==> src/rtl/parallel_to_serial_pkg.sv <==
// Shared definitions for the parallel-to-serial transmitter and its buffer.
package parallel_to_serial_pkg;

    // Default word width and buffer depth
    localparam int unsigned WIDTH_DEFAULT = 4;
    localparam int unsigned DEPTH_DEFAULT = 4;

    // Transmitter FSM encoding
    typedef enum logic {
        IDLE  = 1'b0,
        SHIFT = 1'b1
    } state_t;

endpackage

==> src/rtl/sync_fifo.sv <==
// Single-clock FIFO with registered occupancy and show-ahead read data.
// A push into a full buffer is refused even when a pop happens on the same edge.
module sync_fifo
    import parallel_to_serial_pkg::*;
#(
    parameter int unsigned WIDTH = WIDTH_DEFAULT,
    parameter int unsigned DEPTH = DEPTH_DEFAULT
) (
    input  logic                     clk,
    input  logic                     rst,
    input  logic                     push,
    input  logic [WIDTH-1:0]         push_data,
    input  logic                     pop,
    output logic [WIDTH-1:0]         pop_data,
    output logic                     full,
    output logic                     empty,
    output logic [$clog2(DEPTH):0]   level
);

    localparam int unsigned PW = $clog2(DEPTH);
    localparam int unsigned LW = PW + 1;

    logic [WIDTH-1:0] mem [DEPTH];
    logic [PW-1:0]    wr_ptr;
    logic [PW-1:0]    rd_ptr;
    logic             push_ok;
    logic             pop_ok;

    assign full     = (level == LW'(DEPTH));
    assign empty    = (level == '0);
    assign push_ok  = push && !full;
    assign pop_ok   = pop && !empty;
    assign pop_data = mem[rd_ptr];

    // Pointers wrap naturally at DEPTH (power of two); level saturates by construction
    always_ff @(posedge clk or negedge rst) begin
        if (!rst) begin
            wr_ptr <= '0;
            rd_ptr <= '0;
            level  <= '0;
        end else begin
            if (push_ok) begin
                wr_ptr <= wr_ptr + PW'(1);
            end
            if (pop_ok) begin
                rd_ptr <= rd_ptr + PW'(1);
            end
            case ({push_ok, pop_ok})
                2'b10:   level <= level + LW'(1);
                2'b01:   level <= level - LW'(1);
                default: level <= level;
            endcase
        end
    end

    // Storage array carries no reset; validity is tracked by pointers and level
    always_ff @(posedge clk) begin
        if (push_ok) begin
            mem[wr_ptr] <= push_data;
        end
    end

endmodule

==> src/rtl/parallel_to_serial.sv <==
// Buffered parallel-to-serial transmitter: MSB first, back-to-back words with
// no idle gap, all serial-side outputs registered.
module parallel_to_serial
    import parallel_to_serial_pkg::*;
#(
    parameter int unsigned WIDTH = WIDTH_DEFAULT,
    parameter int unsigned DEPTH = DEPTH_DEFAULT
) (
    input  logic                     clk,
    input  logic                     rst,
    input  logic [WIDTH-1:0]         in_data,
    input  logic                     in_valid,
    output logic                     in_ready,
    output logic                     serial_out,
    output logic                     frame_start,
    output logic                     busy,
    output logic [$clog2(DEPTH):0]   level
);

    localparam int unsigned CW = $clog2(WIDTH);

    logic             push;
    logic             pop;
    logic             full;
    logic             empty;
    logic [WIDTH-1:0] head;

    state_t           state;
    state_t           state_next;
    logic [WIDTH-1:0] sreg;
    logic [WIDTH-1:0] sreg_next;
    logic [WIDTH-1:0] shifted;
    logic [CW-1:0]    cnt;
    logic [CW-1:0]    cnt_next;
    logic             load;
    logic             serial_next;
    logic             frame_next;
    logic             busy_next;

    // Ready depends only on the registered occupancy, never on in_valid
    assign in_ready = !full;
    assign push     = in_valid && in_ready;

    sync_fifo #(
        .WIDTH (WIDTH),
        .DEPTH (DEPTH)
    ) u_fifo (
        .clk       (clk),
        .rst       (rst),
        .push      (push),
        .push_data (in_data),
        .pop       (pop),
        .pop_data  (head),
        .full      (full),
        .empty     (empty),
        .level     (level)
    );

    // Next-state, shift-register and output decode
    always_comb begin
        state_next  = state;
        sreg_next   = sreg;
        cnt_next    = cnt;
        load        = 1'b0;
        pop         = 1'b0;
        serial_next = 1'b0;
        frame_next  = 1'b0;
        busy_next   = 1'b0;
        shifted     = sreg << 1;

        case (state)
            IDLE: begin
                load = !empty;
            end
            SHIFT: begin
                if (cnt != '0) begin
                    sreg_next   = shifted;
                    cnt_next    = cnt - CW'(1);
                    serial_next = shifted[WIDTH-1];
                    busy_next   = 1'b1;
                end else if (!empty) begin
                    load = 1'b1;
                end else begin
                    state_next = IDLE;
                    sreg_next  = '0;
                end
            end
        endcase

        // Loading the next word doubles as the first bit of its frame
        if (load) begin
            pop         = 1'b1;
            state_next  = SHIFT;
            sreg_next   = head;
            cnt_next    = CW'(WIDTH - 1);
            serial_next = head[WIDTH-1];
            frame_next  = 1'b1;
            busy_next   = 1'b1;
        end
    end

    // State, shift register, bit counter and registered outputs
    always_ff @(posedge clk or negedge rst) begin
        if (!rst) begin
            state       <= IDLE;
            sreg        <= '0;
            cnt         <= '0;
            serial_out  <= 1'b0;
            frame_start <= 1'b0;
            busy        <= 1'b0;
        end else begin
            state       <= state_next;
            sreg        <= sreg_next;
            cnt         <= cnt_next;
            serial_out  <= serial_next;
            frame_start <= frame_next;
            busy        <= busy_next;
        end
    end

endmodule
==> config.mk <==
export PLATFORM = asap7
export DESIGN_NAME = parallel_to_serial
export DESIGN_NICKNAME = d
export VERILOG_FILES = /design/src/rtl/parallel_to_serial_pkg.sv /design/src/rtl/sync_fifo.sv /design/src/rtl/parallel_to_serial.sv
export SDC_FILE = /design/constraint.sdc
export NUM_CORES = 1
export LEC_CHECK = 0
export BUFFER_PORTS_ARGS = -buffer_cell BUFx2_ASAP7_75t_R
export CAP_MARGIN = 20
export CORE_ASPECT_RATIO = 0.8
export CORE_MARGIN = 1.5
export CORE_UTILIZATION = 53
export CORNER = WC
export CTS_CLUSTER_SIZE = 24
export DETAILED_ROUTE_END_ITERATION = 6
export GPL_TIMING_DRIVEN = 1
export PLACE_DENSITY_LB_ADDON = 0.1
export SLEW_MARGIN = 20
export SYNTH_ARGS = -nofsm -noshare
export SYNTH_HDL_FRONTEND = slang
export SYNTH_SLANG_ARGS = --single-unit
==> constraint.sdc <==
# times in ps, capacitances in fF
create_clock -name clk -period 340 [get_ports clk]
set_input_delay 51 -clock clk [delete_from_list [all_inputs] [get_ports clk]]
set_output_delay 51 -clock clk [all_outputs]
set_load 3 [all_outputs]
==> results of run 1 <==
==> area by class of cell <==
type | count | area (µm²) | share of cell area (%)
flip-flops and latches | 31 | 10.4 | 36.8
repair buffers | 42 | 3.78 | 13.4
inverters | 25 | 1.21 | 4.30
well taps | 42 | 1.22 | 4.35
multi-input cells | 97 | 10.2 | 36.2
tie cells | 15 | 0.656 | 2.33
clock buffers | 6 | 0.569 | 2.02
clock inverters | 2 | 0.146 | 0.518
==> timing repair <==
item                       in CTS  in global routing
resized for setup              23                 11
pin swaps                       2                  7
gates cloned                    0                  0
hold endpoints to repair       15                  0
hold buffers                    3                  0
setup endpoints to repair      10                 25
setup buffers                   8                  7
==> state kept, by name, summed over array words and instances, names as in the netlist <==
signal	count
u_fifo.mem	16
busy	1
frame_start	1
sreg	3
u_fifo.wr_ptr	2
u_fifo.rd_ptr	2
serial_out	1
u_fifo.level	3
cnt	2
==> worst max-delay path by stage <==
stage,startpoint,endpoint,depth (start not counted)
2_1_floorplan,u_fifo.level[0],u_fifo.level[0],4
5_1_grt,u_fifo.level[2],in_ready,4
6_report,u_fifo.level[2],in_ready,4
4_1_cts,u_fifo.level[2],in_ready,4
3_5_place_dp,u_fifo.level[2],u_fifo.level[1],6
3_3_place_gp,u_fifo.level[0],u_fifo.rd_ptr[0],3
==> synthesized netlist by cell type <==
master       count
AO21x1          19
BUFx3            5
DFFASRHQNx1     15
TIEHIx1          1
XNOR2x1          1
OR2x2            2
OAI22x1          2
INVx1           25
AND3x1          10
AO32x1           1
OA21x2           7
OR4x2            2
NOR2x2           1
NAND2x1         13
OR2x4            1
AO22x1           1
DFFHQNx1        16
OR3x1            2
BUFx6f           4
AND2x2           1
XNOR2x2          5
AOI21x1          3
OA211x2         13
AO21x2           1
OAI21x1          3
BUFx4f           1
NOR2x1           9
==> where the power goes <==
group | internal [mW] | switching [mW]
clock network | 0.0234 | 0.0308
registers | 0.153 | 0.0282
logic | 0.154 | 0.132
total | 0.330 | 0.191
==> worst max-delay path, cell delays in order (launching register included) <==
cell	delay (ps)
DFFASRHQNx1	107
BUFx3	40
BUFx6f	26
OR2x6	38
BUFx6f	27
==> stage by stage <==
step,util [%],cells
final,68.6,260
after global routing,68.6,260
after CTS,66.3,253
after detailed placement,61.1,234
after global placement,61.1,234
after floorplan,-,178
==> kinds of logic (layout without fill, tap and decap cells) <==
logic type,Yosys count,after routing
compound gates,50,50
xor+xnor,6,6
buf+inv,35,75
flops,31,31
other cells,1,15
simple gates,41,41
==> routing by layer <==
layer	wire length (µm)	track usage, %	share of wire, %
M6	0	0	0
M4	40	2.21	9.5
M2	163	12.9	39
M7	0	0	0
M3	203	11.4	48
M5	13	2.05	3.1
==> results.yml, run 1 <==
status:
  status: "finished, violations left"
  violations: "negative setup slack"
cells_and_area:
  mostFrequentLayoutCells: "BUFx2 (32), INVx1 (21), AO21x1 (19)"
  nets: 224
  post-route-cell-area_um2: 28.1
  fill_cells: 218
  mostFrequentLayoutCell: "BUFx2"
  drive_above_1_share_pct: 41.7
  syn2layout_area_growth_pct: 24.6
  n_antenna_cell: 0
detailed_routing:
  drt-total-wl_um: 420
  antenna_left: 0
  vias: 1628
  drtIter0Drc: 48
  vias_per_cell: 6.26
  drc: 0
  drt-pass1-iter-count: 3
  wl_per_cell_um: 1.62
timing:
  max_slew_margin_pct: 65.3
  max_freq_ghz: 2.71
  post-route-period-util_pct: 108
  hold_viol: 0
  whs_ps: 5.64
  period_needed_ps: 368
  max_slew.worst_pin.slew_ps: 111
  tns_ps: -137
  slew_viol_final: 0
  fin_ws_ps: -28.4
  skew_ps: 8.30
  rsz0062_at_grt: "yes"
  setup_viol: 11
synth:
  synth_area_per_cell_um2: 0.138
  ys_types: 27
  yosys.area_share.simple_pct: 16.5
  synthXorXnorAreaFrac_pct: 4.33
  synthesis.area_um2: 22.6
  ys_top_cells_by_area: "DFFASRHQNx1 (25%), DFFHQNx1 (21%), AO21x1 (7.4%)"
  syn_inst: 164
  synth_compound_area_share_pct: 23.2
  yosysTopAreaCell: "DFFASRHQNx1"
  synth_comb_area_leader: "compound AO/OA/AOI/OAI gates"
  synthAdderAreaFrac_pct: 0
  yosysTopAreaCellShare_pct: 25.2
  yosys_warnings: 1
  yosysSeqAreaShare_pct: 45.9
  synth_seq_cells: 31
power_and_ir_drop:
  power-per-cell-area_mw_per_mm2: 18500
  ir_worst_vdd_uv: 5560
  finalPower_mw: 0.522
  p_leak_nw: 296
placement:
  dp_hpwl_um: 298
  gp_congestion: 0.506
  dp_slack_ps: -0.342
  io_buffers: 13
  place_area_um2: 25.1
min_path:
  hp-class: "primary input to asynchronous set/reset pin"
floorplan:
  fp.dieW_um: 10.3
  fp.dieH_um: 8.84
  initial_utilization_pct: 55.0
  io_pins: 14
  core-area_um2: 41.0
  die_area_um2: 91.0
  std_cell_rows: 21
worst_setup_path:
  crit_required_ps: 289
  crit_fanout: 2
  reg2reg_from: "u_fifo.level[1]"
  end_kind: "primary output"
  r2r_slack_ps: -20
  r2r_end: "u_fifo.level[0]"
  critPathKind: "flip-flop to primary output"
  startpoint_type: "flip-flop"
  worstPathArrival_ps: 317
  rr_worst_depth: 5
global_route:
  grt_use_total_pct: 5.84
  grt_max_degree: 19
  grt_pass1_vias: 1453
  grt_pass1_wl_um: 672
  gr-total-overflow: 0
clock_network:
  clk_latency_ps: 77
  clk_pin_slew_worst_paths_ps: 51
  numCtsBuffers: 5
  tritoncts: "built"
  htree_levels: 2
  cts_sinks: 31
  cts_root_buf: "BUFx2"
  clk_path_buf_depth: 2
run:
  drv_cap: 0
Power figures use the tool's default switching activity.
==> inputs of run 2 (changes only) <==
--- a/config.mk
+++ b/config.mk
@@ -15,6 +15,7 @@
 export DETAILED_ROUTE_END_ITERATION = 6
 export GPL_TIMING_DRIVEN = 1
 export PLACE_DENSITY_LB_ADDON = 0.1
+export REMOVE_ABC_BUFFERS = 1
 export SLEW_MARGIN = 20
 export SYNTH_ARGS = -nofsm -noshare
 export SYNTH_HDL_FRONTEND = slang
==> run 2 against run 1 <==
Effect of this change:
- combinational power is 6% lower
- via count fell by 6.0%
- critical path depth is the same
- final cell count fell by 3.1%
- clock power decreased by 5.5%
- hold slack better by 6.8 ps
- sequential power is essentially flat
- highest routed layer unchanged
- largest cell class unchanged
- flip-flop and latch count unchanged
- core utilization fell by 1.9 points
- sequential share of layout area is 1.0 points higher
- the flow still finishes with violations (negative setup slack)
- fmax increased by 2.7%
- critical path type unchanged
==> results.yml, run 2 (synthesized netlist as in run 1, its figures left out) <==
timing:
  max_freq_ghz: 2.79
  slew_viol_final: 0
  setup_viol: 7
  tns_ps: -59.1
  rsz0062_at_grt: "yes"
  max_slew_margin_pct: 65.7
  period_needed_ps: 359
  post-route-period-util_pct: 105
  fin_ws_ps: -18.6
  hold_viol: 0
  skew_ps: 7.09
  max_slew.worst_pin.slew_ps: 110
floorplan:
  std_cell_rows: 21
  io_pins: 14
  fp.dieW_um: 10.3
  die_area_um2: 91.0
  fp.dieH_um: 8.84
  initial_utilization_pct: 55.0
  core-area_um2: 41.0
cells_and_area:
  n_antenna_cell: 0
  layout.area.seq_um2: 10.4
  drive_above_1_share_pct: 38.6
  final_util_pct: 66.7
  reg.largest.list: "u_fifo.mem: 16 flops, sreg: 3 flops, u_fifo.level: 3 flops"
  multi_input_area_um2: 10.2
  syn2layout_area_growth_pct: 21.2
  largest_reg_flops: 16
  mostFrequentLayoutCell: "BUFx2"
  fill_cells: 212
  top_register: "u_fifo.mem"
  mostFrequentLayoutCells: "BUFx2 (25), INVx1 (22), AO21x1 (19)"
  nets: 216
detailed_routing:
  vias: 1531
  antenna_left: 0
  vias_per_cell: 6.08
  wl_per_cell_um: 1.55
  drt-pass1-iter-count: 3
  drtIter0Drc: 53
  drc: 0
  drt-total-wl_um: 390
clock_network:
  clk_latency_ps: 74
  htree_levels: 2
  clk_pin_slew_worst_paths_ps: 46
  cts_sinks: 31
  numCtsBuffers: 5
  clk_path_buf_depth: 2
  tritoncts: "built"
  cts_root_buf: "BUFx2"
power_and_ir_drop:
  power-per-cell-area_mw_per_mm2: 18300
  sw_frac_of_total_pct: 36.3
  p_comb_share_pct: 53.5
  seq_power_share_pct: 36.3
  switchingPower_mw: 0.182
  pwr-share-clk_pct: 10.2
  ir_worst_vdd_uv: 5080
  p_leak_nw: 283
  p_int_mw: 0.319
global_route:
  gr-total-overflow: 0
  grt_pass1_vias: 1428
  grt_use_total_pct: 5.30
  grt_pass1_wl_um: 638
  grt_max_degree: 19
worst_setup_path:
  cpMaxStageDelayCell: "DFFASRHQNx1"
  critPathMostFrequentCell: "BUFx6f"
  slowest_delay_ps: 101
  crit_fanout: 4
  worstPathArrival_ps: 308
  crit_cells: 4
  end_kind: "primary output"
  crit_buf_inv: 3
  crit_chain: "BUFx3 -> BUFx6f -> OR2x6 -> BUFx6f"
  startpoint_type: "flip-flop"
  critPathKind: "flip-flop to primary output"
  crit_family: "flip-flops"
  crit_required_ps: 289
  rr_worst_depth: 5
placement:
  gp_congestion: 0.516
  dp_hpwl_um: 283
  io_buffers: 13
status:
  status: "finished, violations left"
  violations: "negative setup slack"
run:
  drv_cap: 0
min_path:
  hp-class: "primary input to flip-flop"
  holdPathStages: 2
==> run 2: cell count changes in the layout (fill, tap and decap cells not counted) <==
| cell | change |
|---|---|
| AO22x1 | +1 |
| AO22x2 | -1 |
| BUFx10 | -1 |
| BUFx2 | -7 |
| BUFx3 | +1 |
| BUFx4 | +1 |
| BUFx4f | +2 |
| BUFx6f | -2 |
| INVx1 | +1 |
| INVx3 | -3 |
==> run 2: final cells by class <==
type	instances	share of cell area (%)
Clock buffer	8	2.56
Inverter	25	4.32
Multi-Input combinational cell	97	37.2
Sequential cell	31	37.8
Tap cell	42	4.48
Tie cell	15	2.40
Timing Repair Buffer	34	11.2
==> run 2: worst paths after layout <==
check,from,end,slack (ps)
worst max-delay path,u_fifo.level[2],in_ready,-19
worst min-delay path,in_data[3],u_fifo.mem[0][3],12
worst max register to register,u_fifo.level[2],u_fifo.level[0],-13
worst min register to register,u_fifo.mem[1][0],u_fifo.mem[1][0],97
max in group asynchronous,rst,u_fifo.wr_ptr[0],240
min in group asynchronous,rst,cnt[0],17
==> run 2: repair_timing <==
item,in CTS,in global routing
hold endpoints to repair,15,0
gates cloned,0,0
setup buffers,5,2
endpoints found under the setup margin,5,15
hold buffers,3,0
resized for setup,14,14
==> run 2: metal layers <==
layer / global-route usage, % / share of wire, % / routed length (µm)
M7: 0 / 0 / 0
M6: 0 / 0 / 0
M5: 1.91 / 3.3 / 13
M4: 2.21 / 9.7 / 38
M3: 9.22 / 45 / 176
M2: 12.7 / 42 / 162
==> run 2: per-stage QoR <==
stage                     instance area, µm²  instances  worst slack [ps]  hold slack [ps]  total power, mW
after floorplan                         22.0        168             -10.5             22.8            0.374
after global placement                  25.1        234              13.2             69.6            0.420
after detailed placement                25.1        234              4.63             69.3            0.424
after CTS                               26.7        250             -19.0             11.0            0.487
after global routing                    27.4        252             -28.9             6.97            0.520
final                                   27.4        252             -18.6             12.4            0.501
==> run 2: power groups by stage <==
| stage | combinational, mW | sequential, mW | clock [mW] |
|---|---|---|---|
| CTS | 0.254 | 0.181 | 0.0518 |
| floorplan | 0.176 | 0.198 | 0 |
| finish | 0.268 | 0.182 | 0.0512 |
| global placement | 0.236 | 0.184 | 0 |
| global route | 0.281 | 0.184 | 0.0543 |
| detailed placement | 0.240 | 0.184 | 0 |
==> inputs of run 3 (changes only) <==
--- a/config.mk
+++ b/config.mk
@@ -5,7 +5,7 @@
 export SDC_FILE = /design/constraint.sdc
 export NUM_CORES = 1
 export LEC_CHECK = 0
-export BUFFER_PORTS_ARGS = -buffer_cell BUFx2_ASAP7_75t_R
+export BUFFER_PORTS_ARGS = -buffer_cell BUFx3_ASAP7_75t_R
 export CAP_MARGIN = 20
 export CORE_ASPECT_RATIO = 0.8
 export CORE_MARGIN = 1.5
==> run 3 against run 2 <==
Effect of this change:
- the flow still finishes with violations (negative setup slack)
- sequential power about the same
- critical path depth unchanged
- routed wire length down 0.77%
- clock skew down 0.20 ps
- global-route usage up 0.11 points
- hold slack worse by 5.2 ps
- final cell count down 0.79%
- largest power group unchanged
- critical path type unchanged
- worst setup slack worse by 0.22 ps
- highest routed layer unchanged
- first-iteration DRC count down 30%
- cell area down 0.80%
==> results.yml, run 3 (synthesized netlist as in run 1, its figures left out) <==
cells_and_area:
  post-route-cell-area_um2: 27.1
  stdcell_count: 250
  top_register: "u_fifo.mem"
  syn2layout_area_growth_pct: 20.2
  mostFrequentLayoutCells: "INVx1 (23), AO21x1 (19), BUFx2 (17)"
  layout.area.seq_um2: 10.4
  largest_reg_flops: 16
  drive_above_1_share_pct: 38.0
  multi_input_area_um2: 10.2
  reg.largest.list: "u_fifo.mem: 16 flops, sreg: 3 flops, u_fifo.level: 3 flops"
  final_util_pct: 66.1
  fill_cells: 233
  nets: 214
  mostFrequentLayoutCell: "INVx1"
  n_antenna_cell: 0
clock_network:
  clk_latency_ps: 74
  clk_pin_slew_worst_paths_ps: 46
  cts_root_buf: "BUFx2"
  htree_levels: 2
  clk_path_buf_depth: 2
  numCtsBuffers: 5
  tritoncts: "built"
  cts_sinks: 31
global_route:
  grt_pass1_wl_um: 645
  gr-total-overflow: 0
  grt_use_total_pct: 5.41
  grt_max_degree: 19
  grt_pass1_vias: 1475
detailed_routing:
  route.m3.wl_um: 178
  antenna_left: 0
  drt-pass1-iter-count: 2
  vias: 1586
  drtIter0Drc: 37
  wl_m4_um: 46
  vias_per_cell: 6.34
  drt-total-wl_um: 387
  m2Wirelength_um: 146
  wl_per_cell_um: 1.55
  drc: 0
power_and_ir_drop:
  p_leak_nw: 279
  power-per-cell-area_mw_per_mm2: 18300
  finalPower_mw: 0.496
  ir_worst_vdd_uv: 5200
floorplan:
  initial_utilization_pct: 55.0
  fp.dieH_um: 8.84
  fp.dieW_um: 10.3
  std_cell_rows: 21
  die_area_um2: 91.0
  io_pins: 14
  core-area_um2: 41.0
timing:
  period_needed_ps: 359
  hold_viol: 0
  setup_viol: 4
  skew_ps: 6.89
  rsz0062_at_grt: "yes"
  max_slew_margin_pct: 68.7
  max_slew.worst_pin.slew_ps: 100
  slew_viol_final: 0
  fin_ws_ps: -18.8
  post-route-period-util_pct: 106
  max_freq_ghz: 2.79
  whs_ps: 7.24
worst_setup_path:
  critPathKind: "flip-flop to primary output"
  critPathMostFrequentCell: "BUFx6f"
  slowest_delay_ps: 103
  cpMaxStageDelayCell: "DFFASRHQNx1"
  crit_family: "flip-flops"
  startpoint_type: "flip-flop"
  end_kind: "primary output"
  crit_buf_inv: 3
  crit_required_ps: 289
  worstPathArrival_ps: 308
  crit_fanout: 3
  crit_chain: "BUFx3 -> BUFx6f -> OR2x6 -> BUFx6f"
placement:
  gp_congestion: 0.518
  numPlacedInstances: 234
  place_area_um2: 25.3
  io_buffers: 13
  dp_hpwl_um: 287
min_path:
  hp-class: "primary input to flip-flop"
status:
  violations: "negative setup slack"
  status: "finished, violations left"
run:
  drv_cap: 0
run 3: routing by layer:
metal  vias to the layer above  GRT usage (%)  part of all wire (%)
M7                           -              0                     0
M6                           0              0                     0
M5                           0           1.91                   3.6
M4                          16           2.43                    12
M3                         100           10.3                    46
M2                         862           11.8                    38
M1                         608              -                     -
run 3: final cells by class:
type	count	share of cell area (%)
Tap cell	42	4.51
Sequential cell	31	38.2
Clock buffer	8	2.58
Multi-Input combinational cell	97	37.6
Tie cell	15	2.42
Timing Repair Buffer	32	10.6
Inverter	25	4.14
run 3: worst register-to-register path, stage by stage (launching register included):
cell	delay, ps
DFFASRHQNx1	103
BUFx3	39
BUFx2	37
OAI21x1	45
XNOR2x2	67
XNOR2x2	43
run 3: where the power goes:
| part | switching, mW | internal (mW) | leakage [nW] |
|---|---|---|---|
| clock | 0.0273 | 0.0241 | 10.1 |
| sequential | 0.0291 | 0.153 | 84.1 |
| combinational | 0.123 | 0.139 | 185 |
| total | 0.180 | 0.316 | 279 |
run 3: stage by stage:
stage                     worst slack [ps]  setup TNS (ps)
after floorplan                      -10.5           -19.5
after global placement                11.6               0
after detailed placement              3.21               0
after CTS                            -20.3           -57.1
after global routing                 -29.5           -98.5
final                                -18.8           -51.9
run 3: repair_timing:
action | CTS | global route
hold buffers | 2 | 0
setup buffers | 6 | 0
pin swaps | 0 | 1
hold endpoints to repair | 15 | 0
gates resized for setup | 10 | 8
endpoints found under the setup margin | 5 | 15
run 3: path summary, 6_finish.rpt:
path / from / to / slack, ps / depth (start not counted)
hold / removal: in_data[3] / u_fifo.mem[0][3] / 7 / 2
min in group asynchronous: rst / u_fifo.level[2] / 21 / 3
setup / recovery: u_fifo.level[2] / in_ready / -19 / 4
hold reg to reg: u_fifo.mem[1][2] / u_fifo.mem[1][2] / 98 / 2
max in group asynchronous: rst / sreg[2] / 283 / 3
setup reg to reg: u_fifo.level[2] / u_fifo.level[0] / -13 / 5
